==> config.mk <==
export PLATFORM = ihp-sg13g2
export DESIGN_NAME = cci_mpf_prim_counting_semaphore_cam
export DESIGN_NICKNAME = d
export VERILOG_FILES = /design/src/rtl/cci_mpf_prim_counting_semaphore_cam.sv
export SDC_FILE = /design/constraint.sdc
export NUM_CORES = 1
export LEC_CHECK = 0
export ABC_AREA = 1
export BUFFER_PORTS_ARGS = -buffer_cell sg13g2_buf_4
export CORE_MARGIN = 20
export CORE_UTILIZATION = 69
export DETAILED_ROUTE_END_ITERATION = 10
export GPL_ROUTABILITY_DRIVEN = 0
export PLACE_DENSITY_LB_ADDON = 0.15
export REMOVE_ABC_BUFFERS = 1
export SKIP_LAST_GASP = 1
export SYNTH_ARGS = -nofsm -noshare
export SYNTH_HDL_FRONTEND = slang
export SYNTH_SLANG_ARGS = --single-unit
==> constraint.sdc <==
create_clock -name clk -period 8.9 [get_ports clk]
set_input_delay 0.89 -clock clk [delete_from_list [all_inputs] [get_ports clk]]
set_output_delay 0.89 -clock clk [all_outputs]
set_load 0.02 [all_outputs]
==> src/rtl/cci_mpf_prim_counting_semaphore_cam.sv <==
// ---------------------------------------------------------------------------
// cci_mpf_prim_counting_semaphore_cam
//
// Small CAM of reference-counted values. A set of a value already present
// bumps its count; a set of an absent value takes the lowest-index free entry.
// A clear decrements the count, and the entry is freed when the count reaches
// zero. Any number of lookup ports report whether a value is currently held.
//
// Optional feature macro: CCI_MPF_SEM_CAM_SET_BYPASS_EN
//   When defined, a set that will be accepted this cycle is also reported on
//   is_set_T0 in the same cycle. Otherwise is_set_T0 reflects registered state
//   only.
//
// Ports:
//   clk              sole clock, rising edge
//   reset            asynchronous, active-high reset
//   rdy              at least one entry is free (combinational)
//   set_en/value     acquire a reference to set_value
//   clear_en/value   release a reference to clear_value
//   test_value[p]    lookup values, one per test port
//   is_set_T0[p]     same-cycle lookup result
//   is_set_T1[p]     is_set_T0 delayed by one cycle
//   n_live           number of valid entries (registered)
//   error_full       sticky: set of an absent value while no entry is free
//   error_overflow   sticky: set would exceed the maximum count
//   error_underflow  sticky: clear of an absent value
// ---------------------------------------------------------------------------
module cci_mpf_prim_counting_semaphore_cam
#(
    parameter int N_ENTRIES    = 16,
    parameter int N_VALUE_BITS = 8,
    parameter int N_COUNT_BITS = 4,
    parameter int N_TEST_PORTS = 2
)
(
    input  logic                                      clk,
    input  logic                                      reset,
    output logic                                      rdy,
    input  logic                                      set_en,
    input  logic [N_VALUE_BITS-1:0]                   set_value,
    input  logic                                      clear_en,
    input  logic [N_VALUE_BITS-1:0]                   clear_value,
    input  logic [N_TEST_PORTS-1:0][N_VALUE_BITS-1:0] test_value,
    output logic [N_TEST_PORTS-1:0]                   is_set_T0,
    output logic [N_TEST_PORTS-1:0]                   is_set_T1,
    output logic [$clog2(N_ENTRIES+1)-1:0]            n_live,
    output logic                                      error_full,
    output logic                                      error_overflow,
    output logic                                      error_underflow
);

    localparam int LIVE_BITS = $clog2(N_ENTRIES + 1);
    localparam logic [N_COUNT_BITS-1:0] COUNT_ZERO = {N_COUNT_BITS{1'b0}};
    localparam logic [N_COUNT_BITS-1:0] COUNT_ONE  = N_COUNT_BITS'(1);
    localparam logic [N_COUNT_BITS-1:0] COUNT_MAX  = {N_COUNT_BITS{1'b1}};

    // Entry storage; an entry is valid exactly when its count is nonzero.
    logic [N_VALUE_BITS-1:0] value_r [N_ENTRIES];
    logic [N_COUNT_BITS-1:0] count_r [N_ENTRIES];

    logic [N_ENTRIES-1:0] valid_s;
    logic [N_ENTRIES-1:0] free_s;
    logic [N_ENTRIES-1:0] alloc_oh_s;
    logic [N_ENTRIES-1:0] set_match_s;
    logic [N_ENTRIES-1:0] clr_match_s;
    logic [N_ENTRIES-1:0] at_max_s;
    logic [N_ENTRIES-1:0] at_one_s;

    logic set_hit_s, clr_hit_s, same_s, set_at_max_s, clr_at_one_s;
    logic inc_s, ovf_s, alloc_s, full_s, dec_s, unf_s, freed_s;

    logic [LIVE_BITS-1:0]    n_live_r, n_live_next_s;
    logic [N_TEST_PORTS-1:0] is_set_t0_s, is_set_t1_r;
    logic                    error_full_r, error_overflow_r, error_underflow_r;

    // Per-entry status and CAM match vectors for the set and clear ports.
    always_comb begin
        valid_s     = {N_ENTRIES{1'b0}};
        set_match_s = {N_ENTRIES{1'b0}};
        clr_match_s = {N_ENTRIES{1'b0}};
        at_max_s    = {N_ENTRIES{1'b0}};
        at_one_s    = {N_ENTRIES{1'b0}};
        for (int i = 0; i < N_ENTRIES; i++) begin
            valid_s[i]     = (count_r[i] != COUNT_ZERO);
            set_match_s[i] = valid_s[i] && (value_r[i] == set_value);
            clr_match_s[i] = valid_s[i] && (value_r[i] == clear_value);
            at_max_s[i]    = (count_r[i] == COUNT_MAX);
            at_one_s[i]    = (count_r[i] == COUNT_ONE);
        end
    end

    assign free_s = ~valid_s;
    // Isolate the lowest set bit of the free vector: x & -x.
    assign alloc_oh_s = free_s & (~free_s + N_ENTRIES'(1));
    assign rdy        = |free_s;

    // Values are unique among valid entries, so each match vector is one-hot.
    assign set_hit_s    = |set_match_s;
    assign clr_hit_s    = |clr_match_s;
    assign set_at_max_s = |(set_match_s & at_max_s);
    assign clr_at_one_s = |(clr_match_s & at_one_s);

    // A set and clear of the same present value cancel, even at max count.
    assign same_s  = set_en && clear_en && set_hit_s && clr_hit_s &&
                     (set_value == clear_value);
    assign inc_s   = set_en && set_hit_s && !same_s && !set_at_max_s;
    assign ovf_s   = set_en && set_hit_s && !same_s && set_at_max_s;
    assign alloc_s = set_en && !set_hit_s && rdy;
    assign full_s  = set_en && !set_hit_s && !rdy;
    assign dec_s   = clear_en && clr_hit_s && !same_s;
    assign unf_s   = clear_en && !clr_hit_s;
    assign freed_s = dec_s && clr_at_one_s;

    // Entry update. The incremented, allocated and decremented entries are
    // always distinct (allocation only targets a pre-edge free entry), so at
    // most one action applies to any entry.
    always_ff @(posedge clk or posedge reset) begin
        if (reset) begin
            for (int i = 0; i < N_ENTRIES; i++) begin
                value_r[i] <= {N_VALUE_BITS{1'b0}};
                count_r[i] <= COUNT_ZERO;
            end
        end else begin
            for (int i = 0; i < N_ENTRIES; i++) begin
                if (inc_s && set_match_s[i]) begin
                    count_r[i] <= count_r[i] + COUNT_ONE;
                end else if (alloc_s && alloc_oh_s[i]) begin
                    value_r[i] <= set_value;
                    count_r[i] <= COUNT_ONE;
                end else if (dec_s && clr_match_s[i]) begin
                    count_r[i] <= count_r[i] - COUNT_ONE;
                end else begin
                    count_r[i] <= count_r[i];
                end
            end
        end
    end

    // Live-entry count tracks allocations and frees in the same edge.
    always_comb begin
        n_live_next_s = n_live_r;
        if (alloc_s && !freed_s) begin
            n_live_next_s = n_live_r + LIVE_BITS'(1);
        end else if (freed_s && !alloc_s) begin
            n_live_next_s = n_live_r - LIVE_BITS'(1);
        end else begin
            n_live_next_s = n_live_r;
        end
    end

    // Lookup ports against pre-edge state, plus optional set bypass.
    always_comb begin
        is_set_t0_s = {N_TEST_PORTS{1'b0}};
        for (int p = 0; p < N_TEST_PORTS; p++) begin
            for (int i = 0; i < N_ENTRIES; i++) begin
                is_set_t0_s[p] = is_set_t0_s[p] |
                                 (valid_s[i] && (value_r[i] == test_value[p]));
            end
`ifdef CCI_MPF_SEM_CAM_SET_BYPASS_EN
            // Only a set that will not be dropped as full is reported early.
            is_set_t0_s[p] = is_set_t0_s[p] |
                             (!reset && set_en && (set_hit_s || rdy) &&
                              (set_value == test_value[p]));
`endif
        end
    end

    // Delayed lookup result, live count and sticky error flags.
    always_ff @(posedge clk or posedge reset) begin
        if (reset) begin
            is_set_t1_r       <= {N_TEST_PORTS{1'b0}};
            n_live_r          <= {LIVE_BITS{1'b0}};
            error_full_r      <= 1'b0;
            error_overflow_r  <= 1'b0;
            error_underflow_r <= 1'b0;
        end else begin
            is_set_t1_r       <= is_set_t0_s;
            n_live_r          <= n_live_next_s;
            error_full_r      <= error_full_r | full_s;
            error_overflow_r  <= error_overflow_r | ovf_s;
            error_underflow_r <= error_underflow_r | unf_s;
        end
    end

    assign is_set_T0       = is_set_t0_s;
    assign is_set_T1       = is_set_t1_r;
    assign n_live          = n_live_r;
    assign error_full      = error_full_r;
    assign error_overflow  = error_overflow_r;
    assign error_underflow = error_underflow_r;

endmodule

==> results by group, run 1 <==
Placement
  – Setup Slack @ Placement: between 4 and 5 ns
  – DP Cell Count: roughly 2300
  – Placed standard-cell area: 0.0310 sq mm
  – Hpwl dp: a little over 60000 um
  – Port buffer count: 48

Floorplan
  – Count of pins on the block boundary: 49
  – Width of the die: ~260 um
  – FP Rows: 56
  – Initial core utilization: around 71%
  – Die ar.: ~0.066 sq mm
  – Tap cell count: 0
  – Core outline area: 0.0456 sq mm
  – Die extent in y: approximately 260 um

Power and ir drop
  – P per Cell Area: between 70 and 80 mW/mm^2
  – NetSw: approximately 0.45 mW
  – Leakage dissipation: between 1000 and 1500 nW
  – Sequential share of power: 54.3%
  – Worst-case vdd ir drop: 1320 uV
  – Power share of the clock group: between 30% and 40%
  – Cell-internal power: ~1.8 mW
  – Power share of the combinational group: between 10% and 20%
  – Switching share of total power: between 10% and 20%

Outcome
  – Result of the run: complete, no violations

Setup path
  – Crit-path cells: buf_4 -> buf_1 -> buf_1 -> xnor2_1 -> nand3_1 -> nor2_1 -> nand3_1 -> nand2_1 -> nor2_1 -> nand2_1 -> nor2_1 -> nor2b_1 -> nand2_1 -> nand3_1 -> nor2b_1 -> buf_1 -> buf_1 -> buf_1 -> nand2_1 -> inv_1 -> nor2b_2 -> nand2_2 -> nor2_1 -> a21oi_1
  – Setup crit start: clear_value[6]
  – Crit path top cell by count: buf_1
  – CP max stage cell: nand3_1
  – Crit-path leading delay family: simple AND/OR/NAND/NOR gates
  – CP Capture Type: flop
  – Arrival time worst endpoint: between 3 and 4 ns
  – WP buf/inv: 7
  – Largest stage delay on the critical path: around 0.42 ns
  – R2R Path Start: count_r[21]
  – Required @ worst endpoint: about 9.1 ns
  – Kind of start point of the critical path: input pin
  – Setup Crit Path Kind: in -> reg
  – Worst-path fanout max: 8

Cells and area
  – Antenna diode count: 0
  – Number of fillers in the final layout: ~2200
  – Area taken by multi-input logic gates: around 0.019 sq mm
  – Layout-stage area growth over the synthesis result: 0.653%
  – Final non-filler cell area: around 0.032 sq mm
  – Sequential cell area in the final layout: ~0.0099 sq mm
  – Nets: roughly 2400
  – Most frequent cells in the layout: nand2_1, xnor2_1, xor2_1
  – Most frequent standard cell in the layout excluding fill and tap cells: nand2_1
  – Count of placed standard cells in the final layout, fillers left out: between 2000 and 2500
  – Ratio of cells with drive above 1 in the final layout: ~6.4%

Routing
  – Final routed wire length divided by cell count: between 30 and 40 um
  – Detail-routed via count per cell: about 7
  – Total Wirelength: around 79000 um
  – Detailed Routing Iterations Pass 1: 5
  – Final antenna-violating net count: 0
  – Number of DRC violations after detailed-routing iteration 0: 1541
  – Vias after detailed routing: approximately 16000
  – DRC violations left: 0

CTS
  – Number of buffers created by CTS: 31
  – Clock-pin slew on the worst setup and hold paths: ~0.030 ns
  – Count of cells resized by post-cts repair: 0
  – Number of post-CTS setup repair buffers: 0
  – Root Driver: buf_8
  – Number of sinks driven by the clock tree: about 200
  – Maximum buffer depth of the clock tree: 3
  – Post-cts hold buffer count: 0
  – Worst-Skew Late Latency: between 0.3 and 0.4 ns
  – Clock tree from TritonCTS: built
  – Clock H-tree levels: 2

Global routing
  – Global router's overall resource usage: ~16%
  – Via count of the first global-routing pass: 15400
  – GR Overflow Total: 0
  – Maximum number of pins on one net before global-route repair: 9
  – Number of antenna violations at the first check in global routing: 0
  – Global-route wire length before repair: 117000 um

STA
  – Pins over their fanout limit: 0
  – Final worst setup slack: a little over 5 ns
  – Unrepaired setup endpoints after global routing: no
  – Worst clock skew: around 0.019 ns
  – Achievable frequency: roughly 260 MHz
  – Setup total negative slack: 0 ns
  – Fin. max-slew vios: 0
  – Setup Viol. Count Final: 0
  – Worst-Margin Slew: about 0.67 ns
  – Final worst hold slack: between 0.2 and 0.3 ns
  – Tcrit/Tclk final: a little over two fifths
  – Final Hold Viols: 0
  – Slew margin rel.: about three quarters
  – Post-layout min period: 3.80 ns

Yosys
  – Synthesized area: around 0.032 sq mm
  – Number of different library cells in the post-synthesis netlist: 34
  – Warnings from Yosys: 1
  – Most instantiated flip-flop cell in the synthesis netlist: dfrbpq_1
  – Synthesized area per cell: about 13 sq um
  – Fraction of the yosys area taken by sequential cells: 30.7%
  – Number of synthesized register bits: slightly above 200
  – Number of cells produced by synthesis: ~2400

Job
  – Max cap viols: 0

Hold path
  – Hold/Removal Path Class: reg -> reg
  – Hold wc startpoint: error_full
-- per-stage QoR --
| step | util [%] | power, mW |
|---|---|---|
| 3_3_place_gp | 68.0 | 1.49 |
| 4_1_cts | 71.1 | 2.28 |
| 3_5_place_dp | 68.0 | 1.50 |
| 5_1_grt | 71.1 | 2.33 |
| 6_report | 71.1 | 2.29 |
| 2_1_floorplan | - | 1.40 |
-- power groups by stage --
stage | clock [mW] | combinational [mW] | sequential (mW)
after CTS | 0.785 | 0.252 | 1.24
after global placement | 0 | 0.244 | 1.25
after detailed placement | 0 | 0.251 | 1.25
after global routing | 0.815 | 0.275 | 1.24
final | 0.787 | 0.258 | 1.24
after floorplan | 0 | 0.138 | 1.26
-- cell type report --
type | count | area share (%)
clock buffers | 34 | 4.42
inverters | 127 | 2.20
multi-input cells | 1764 | 57.3
flip-flops and latches | 202 | 30.5
repair buffers | 202 | 5.59
-- logic make-up after synthesis --
| family | Yosys count | synth area share [%] |
|---|---|---|
| AOI/OAI and AO/OA | 272 | 8.00 |
| xor gates and xnor gates | 549 | 24.7 |
| buffers and inverters | 442 | 11.6 |
| DFF | 202 | 30.7 |
| and+or+nand+nor | 943 | 24.9 |
-- state kept, by name, indices dropped and copies added, names as in the netlist --
signal	flops
error_overflow	1
error_underflow	1
value_r	128
is_set_T1	2
error_full	1
n_live	5
count_r	64
-- cells in the mapped netlist (4+ instances only) --
cell type,n,area [sq um]
a21oi_1,68,617
a21oi_2,4,58.1
a221oi_1,7,102
a22oi_1,27,293
and2_1,17,154
and3_1,9,114
buf_1,189,1370
buf_2,74,671
buf_4,28,406
buf_8,23,543
dfrbpq_1,202,9900
inv_1,116,631
inv_2,10,72.6
nand2_1,321,2330
nand2_2,25,272
nand2b_1,37,336
nand3_1,99,898
nand3b_1,8,102
nand4_1,52,566
nor2_1,170,1230
nor2_2,15,163
nor2b_1,45,408
nor2b_2,9,114
nor3_1,77,699
nor4_1,52,566
o21ai_1,165,1500
or2_1,4,36.3
xnor2_1,294,4270
xor2_1,255,3700
-- path summary, 6_finish.rpt --
kind | slack, ns | endpoint | cells past startpoint
max in group asynchronous | 6.44 | count_r[58] | 9
worst min register to register | 0.30 | error_full | 1
worst min-delay path | 0.30 | error_full | 1
min in group asynchronous | 0.88 | value_r[39] | 2
worst max-delay path | 5.10 | count_r[39] | 24
worst max register to register | 5.60 | count_r[58] | 20
-- per-layer routing --
metal   GRT usage [%]  up-vias  wire length, um
Metal3           25.0     1115            35200
Metal5          0.100        -              419
Metal4           2.17       40             8560
Metal1              -     7626                -
Metal2           36.6     7567            34500
(Power assumes the default switching activity.)
==> inputs of run 2 (changes only) <==
--- a/config.mk
+++ b/config.mk
@@ -5,10 +5,10 @@
 export SDC_FILE = /design/constraint.sdc
 export NUM_CORES = 1
 export LEC_CHECK = 0
-export ABC_AREA = 1
+export ABC_AREA = 0
 export BUFFER_PORTS_ARGS = -buffer_cell sg13g2_buf_4
 export CORE_MARGIN = 20
-export CORE_UTILIZATION = 69
+export CORE_UTILIZATION = 64
 export DETAILED_ROUTE_END_ITERATION = 10
 export GPL_ROUTABILITY_DRIVEN = 0
 export PLACE_DENSITY_LB_ADDON = 0.15
==> constraint.sdc (replaced) <==
create_clock -name clk -period 3.95 [get_ports clk]
set_input_delay 0.395 -clock clk [delete_from_list [all_inputs] [get_ports clk]]
set_output_delay 0.395 -clock clk [all_outputs]
set_load 0.02 [all_outputs]
==> results by group, run 2 <==
CTS
  – Number of buffers created by CTS: 31
  – Clock-pin slew on the worst setup and hold paths: approximately 0.03 ns
  – Worst-Skew Late Latency: approximately 0.32 ns
  – Post-cts hold buffer count: 0
  – Root Driver: buf_8
  – Clock H-tree levels: 2
  – Number of post-CTS setup repair buffers: 0
  – Clock tree from TritonCTS: built
  – Number of sinks driven by the clock tree: between 200 and 250
  – Maximum buffer depth of the clock tree: 3
  – Count of cells resized by post-cts repair: 0

Global routing
  – Number of antenna violations at the first check in global routing: 0
  – Maximum number of pins on one net before global-route repair: 9
  – Global router's overall resource usage: 13.8%
  – Global-route wire length before repair: 106000 um
  – GR Overflow Total: 0
  – Via count of the first global-routing pass: approximately 13000

Placement
  – Placed standard-cell area: about 0.029 sq mm
  – Setup Slack @ Placement: 0.824 ns
  – Port buffer count: between 40 and 50
  – Hpwl dp: 57000 um

Yosys
  – Synthesized area per cell: approximately 16 sq um
  – Most instantiated flip-flop cell in the synthesis netlist: dfrbpq_1
  – Leading cell type by number of instances after synthesis: xnor2_1
  – Number of different library cells in the post-synthesis netlist: 35
  – Synthesized area: just over 0.03 sq mm
  – Number of synthesized register bits: around 200
  – Share of the synthesized area in the top cell type: 31.9%
  – Most instantiated cells after synthesis: xnor2_1, dfrbpq_1, mux2_1
  – Fraction of the yosys area taken by sequential cells: 31.9%
  – Number of cells produced by synthesis: ~1900
  – Largest area contributor in the netlist: dfrbpq_1
  – Warnings from Yosys: 1
  – Ranking of synthesized cells by area: dfrbpq_1, xnor2_1, mux2_1

Cells and area
  – Antenna diode count: 0
  – Most frequent standard cell in the layout excluding fill and tap cells: xnor2_1
  – Layout-stage area growth over the synthesis result: -1.04%
  – Ratio of cells with drive above 1 in the final layout: between 7 and 8%
  – Most frequent cells in the layout: xnor2_1, dfrbpq_1, mux2_1, buf_1, nand4_1
  – Final non-filler cell area: about 0.03 sq mm
  – Most flop-heavy register: value_r
  – Flip-flop count of the largest register, all copies and words added: about 130
  – Nets: 1853

Setup path
  – Required @ worst endpoint: ~4.1 ns
  – Kind of start point of the critical path: flop
  – Largest stage delay on the critical path: about 0.68 ns
  – Arrival time worst endpoint: 3.18 ns
  – Crit path top cell by count: nor4_2
  – Setup Crit Path Kind: reg -> reg
  – Crit-path leading delay family: simple AND/OR/NAND/NOR gates
  – CP max stage cell: a221oi_1
  – WP buf/inv: 1
  – CP Capture Type: flop
  – Worst-path fanout max: 8
  – Setup crit start: count_r[21]
  – R2R Path Start: count_r[21]
  – Crit-path cells: nor4_2 -> nor4_1 -> nor4_2 -> nand4_1 -> a221oi_1 -> buf_1 -> nand3_1 -> o21ai_1 -> xor2_1

STA
  – Setup total negative slack: 0 ns
  – Slew margin rel.: between 70% and 80%
  – Achievable frequency: around 330 MHz
  – Setup Viol. Count Final: 0
  – Worst-Margin Slew: slightly below 0.7 ns
  – Tcrit/Tclk final: 75.8%
  – Worst clock skew: between 0.015 and 0.02 ns
  – Final Hold Viols: 0
  – Final worst setup slack: around 0.96 ns
  – Fin. max-slew vios: 0
  – Post-layout min period: roughly 3 ns
  – Final worst hold slack: 0.276 ns
  – Unrepaired setup endpoints after global routing: no
  – Pins over their fanout limit: 0

Floorplan
  – FP Rows: 57
  – Tap cell count: 0
  – Initial core utilization: 65.6%
  – Core outline area: about 0.047 sq mm
  – Die ar.: between 0.06 and 0.07 sq mm
  – Die extent in y: about 260 um
  – Width of the die: ~260 um
  – Count of pins on the block boundary: 49

Routing
  – Detail-routed via count per cell: roughly 7.5
  – Routed length on Metal3: roughly 35000 um
  – Final antenna-violating net count: 0
  – Total Wirelength: 72800 um
  – Vias after detailed routing: around 14000
  – DRC violations left: 0
  – Number of DRC violations after detailed-routing iteration 0: 1054
  – Detailed Routing Iterations Pass 1: 5
  – Routed wire length on Metal4: roughly 5800 um
  – Metal2 wire length: 31700 um
  – Final routed wire length divided by cell count: between 40 and 50 um

Power and ir drop
  – Worst-case vdd ir drop: 7380 uV
  – P per Cell Area: 204 mW/mm^2
  – Leakage dissipation: around 1200 nW

Hold path
  – Hold wc startpoint: n_live[4]
  – Hold/Removal Path Class: reg -> reg

Job
  – Max cap viols: 0

Outcome
  – Result of the run: complete, no violations
==> run 2: changes by cell type after synthesis, moves of 127 or more <==
cell     previous run  this run
nor2_1            170        43
xnor2_1           294       476
nand2_1           321        59
mux2_1              0       141
xor2_1            255        82
o21ai_1           165        26
==> run 2: cell families (layout without fill, tap and decap cells) <==
group                     Yosys count  count (layout)  share of synthesized area, %
AOI/OAI and AO/OA                  82              82                          2.74
muxes                             141             141                          8.24
DFF                               202             202                          31.9
buffers and inverters             369             278                          12.4
xor gates and xnor gates          558             558                          26.1
and+or+nand+nor                   557             557                          18.7
==> run 2: per-layer routing <==
layer | vias to the layer above | global-route usage [%] | part of all wire (%)
Metal4 | 29 | 0.801 | 8.0
Metal2 | 6530 | 31.3 | 43
Metal3 | 741 | 23.5 | 48
Metal1 | 6349 | - | -
Metal5 | - | 0.324 | 0.79
==> run 2: layout make-up <==
type / instances / area (sq um)
Sequential cell: 202 / 9900
Timing Repair Buffer: 204 / 1870
Clock buffer: 34 / 1430
Inverter: 40 / 218
Fill cell: 2321 / 16600
Multi-Input combinational cell: 1338 / 17300
==> run 2: worst paths after layout <==
check	to	slack [ns]	depth (start not counted)
setup reg to reg	count_r[21]	0.96	9
hold / removal	n_live[4]	0.28	1
min in group asynchronous	value_r[94]	0.51	2
max in group asynchronous	count_r[7]	2.42	6
hold reg to reg	n_live[4]	0.28	1
setup / recovery	count_r[21]	0.96	9
==> run 2: per-stage QoR <==
stage	std cells	power (mW)	util, %
5_1_grt	1818	6.44	64.9
3_3_place_gp	1784	4.44	61.9
2_1_floorplan	1580	4.04	-
6_report	1818	6.27	64.9
4_1_cts	1818	6.24	64.9
3_5_place_dp	1784	4.47	61.9
==> run 2: report_power, final <==
group,total (mW),internal [mW],switching (mW)
sequential,3.31,3.04,0.266
clock,1.79,1.15,0.634
combinational,1.18,0.562,0.614
==> inputs of run 3 (changes only) <==
==> constraint.sdc (replaced) <==
create_clock -name clk -period 2.86 [get_ports clk]
set_input_delay 0.286 -clock clk [delete_from_list [all_inputs] [get_ports clk]]
set_output_delay 0.286 -clock clk [all_outputs]
set_load 0.02 [all_outputs]
==> results by group, run 3 (synthesis gave the netlist of run 2 again) <==
Cells and area
  – Most frequent standard cell in the layout excluding fill and tap cells: xnor2_1
  – Flip-flop count of the largest register, all copies and words added: about 130
  – Final non-filler cell area: between 0.03 and 0.04 sq mm
  – Number of fillers in the final layout: around 2300
  – Most frequent cells in the layout: xnor2_1, dfrbpq_1, buf_1
  – Nets: approximately 1900
  – Ratio of cells with drive above 1 in the final layout: around 8.7%
  – Layout-stage area growth over the synthesis result: 0.193%
  – Most flop-heavy register: value_r
  – Antenna diode count: 0

Routing
  – Vias after detailed routing: 13800
  – Final antenna-violating net count: 0
  – DRC violations left: 0
  – Detailed Routing Iterations Pass 1: 5
  – Final routed wire length divided by cell count: just under 40 um
  – Detail-routed via count per cell: ~7.5
  – Total Wirelength: approximately 73000 um
  – Number of DRC violations after detailed-routing iteration 0: about 970

Floorplan
  – Width of the die: 260 um
  – Die extent in y: between 200 and 300 um
  – Core outline area: between 0.04 and 0.05 sq mm
  – Count of pins on the block boundary: just under 50
  – Die ar.: around 0.068 sq mm
  – FP Rows: 57
  – Tap cell count: 0
  – Initial core utilization: roughly two thirds

Power and ir drop
  – Leakage dissipation: between 1000 and 1500 nW
  – Worst-case vdd ir drop: around 5300 uV
  – P per Cell Area: between 200 and 300 mW/mm^2
  – Post-layout total power: ~8.7 mW

Global routing
  – Global router's overall resource usage: between 10% and 20%
  – Number of antenna violations at the first check in global routing: 0
  – Global-route wire length before repair: ~110000 um
  – Global route hottest layer: Metal2
  – Metal3 track demand over resource in global routing: a little under a quarter
  – GR Overflow Total: 0
  – Via count of the first global-routing pass: between 10000 and 15000
  – Maximum number of pins on one net before global-route repair: 9
  – Metal4 Use GR: under 10%
  – Metal2 Use GR: a little under a third

Placement
  – Placed standard-cell area: between 0.02 and 0.03 sq mm
  – Port buffer count: 48
  – Setup Slack @ Placement: roughly 0.11 ns
  – Hpwl dp: 58000 um

STA
  – Setup total negative slack: 0 ns
  – Final Hold Viols: 0
  – Final worst setup slack: around 0.16 ns
  – Pins over their fanout limit: 0
  – Slew margin rel.: roughly four fifths
  – Worst-Margin Slew: 0.513 ns
  – Achievable frequency: 370 MHz
  – Tcrit/Tclk final: between 90% and 100%
  – Worst clock skew: about 0.015 ns
  – Unrepaired setup endpoints after global routing: no
  – Post-layout min period: between 2 and 3 ns
  – Fin. max-slew vios: 0
  – Setup Viol. Count Final: 0

Job
  – Max cap viols: 0

Hold path
  – Hold wc startpoint: set_value[1]
  – End point of the worst hold path: value_r[97]
  – Hold/Removal Path Class: in -> reg
  – Hold path cells: 2

CTS
  – Number of buffers created by CTS: 31
  – Clock-pin slew on the worst setup and hold paths: approximately 0.03 ns
  – Clock H-tree levels: 2
  – Maximum buffer depth of the clock tree: 3
  – Number of sinks driven by the clock tree: just over 200
  – Root Driver: buf_8
  – Post-cts hold buffer count: 0
  – Clock tree from TritonCTS: built
  – Worst-Skew Late Latency: 0.32 ns

Setup path
  – Worst-path fanout max: 8
  – Kind of start point of the critical path: flop
  – Endpoint of the worst-slack reg-to-reg timing path: value_r[49]
  – Crit path top cell by count: and4_1
  – Crit-path cells: xor2_1 -> nor4_1 -> and4_1 -> nor4_2 -> and4_1 -> and4_1 -> buf_2 -> nand4_1 -> buf_1 -> mux2_1
  – Reg2reg setup slack: roughly 0.16 ns
  – CP max stage cell: nor4_1
  – Largest stage delay on the critical path: ~0.44 ns
  – Required @ worst endpoint: ~3.1 ns
  – Length in cells of the worst reg-to-reg path: 10
  – R2R Path Start: value_r[72]
  – Arrival time worst endpoint: about 2.9 ns
  – Setup Crit Path Kind: reg -> reg
  – CP Capture Type: flop

Outcome
  – Result of the run: complete, no violations
==> run 3: cell types whose count changed in the layout (fill, tap and decap cells not counted) <==
cell,previous run,this run
nor2_1,43,42
nor2_2,3,4
nor4_1,72,71
nor4_2,21,22
buf_1,141,150
buf_2,13,36
buf_8,5,9
==> run 3: area by class of cell <==
type	instances	area (sq um)	area share [%]
flip-flops and latches	202	9900	31.8
multi-input cells	1338	17300	55.7
clock buffers	34	1430	4.61
repair buffers	240	2240	7.18
inverters	40	218	0.700
==> run 3: worst max-delay path by stage <==
stage / startpoint / depth (start not counted) / end / slack [ns]
6_report: value_r[72] / 10 / value_r[49] / 0.16
5_1_grt: value_r[72] / 10 / value_r[49] / 0.07
4_1_cts: count_r[53] / 9 / value_r[111] / 0.12
3_5_place_dp: set_value[4] / 11 / value_r[111] / 0.11
3_3_place_gp: set_value[0] / 10 / value_r[110] / 0.15
2_1_floorplan: reset / 1 / count_r[0] / -1.06
==> run 3: what timing repair did <==
item / 4_1_cts / 5_1_grt
resized for setup: 0 / 2
setup buffers: 0 / 0
setup endpoints to repair: 0 / 49
==> run 3: worst max-delay path, delay by kind of cell (launching register included) <==
family	cells	cell delay, ns
buffers and inverters	2	0.43
muxes	1	0.23
DFF	1	0.33
xor gates and xnor gates	1	0.25
and+or+nand+nor	6	1.31
==> run 3: routing by layer <==
layer,routed length [um],vias to the layer above
Metal5,336,-
Metal4,5840,31
Metal3,34400,762
Metal2,32300,6613
Metal1,-,6429
==> run 3: stage by stage <==
stage	cells	hold slack (ns)	utilization, %
3_3_place_gp	1820	0.272	62.6
2_1_floorplan	1580	0.284	-
4_1_cts	1854	0.184	65.7
6_report	1854	0.200	65.7
3_5_place_dp	1820	0.286	62.6
5_1_grt	1854	0.182	65.7
==> run 3: report_power, final <==
group / internal (mW) / switching [mW] / total (mW)
Combinational: 0.792 / 0.854 / 1.65
Clock: 1.59 / 0.873 / 2.46
Sequential: 4.20 / 0.369 / 4.57
Total: 6.58 / 2.10 / 8.68
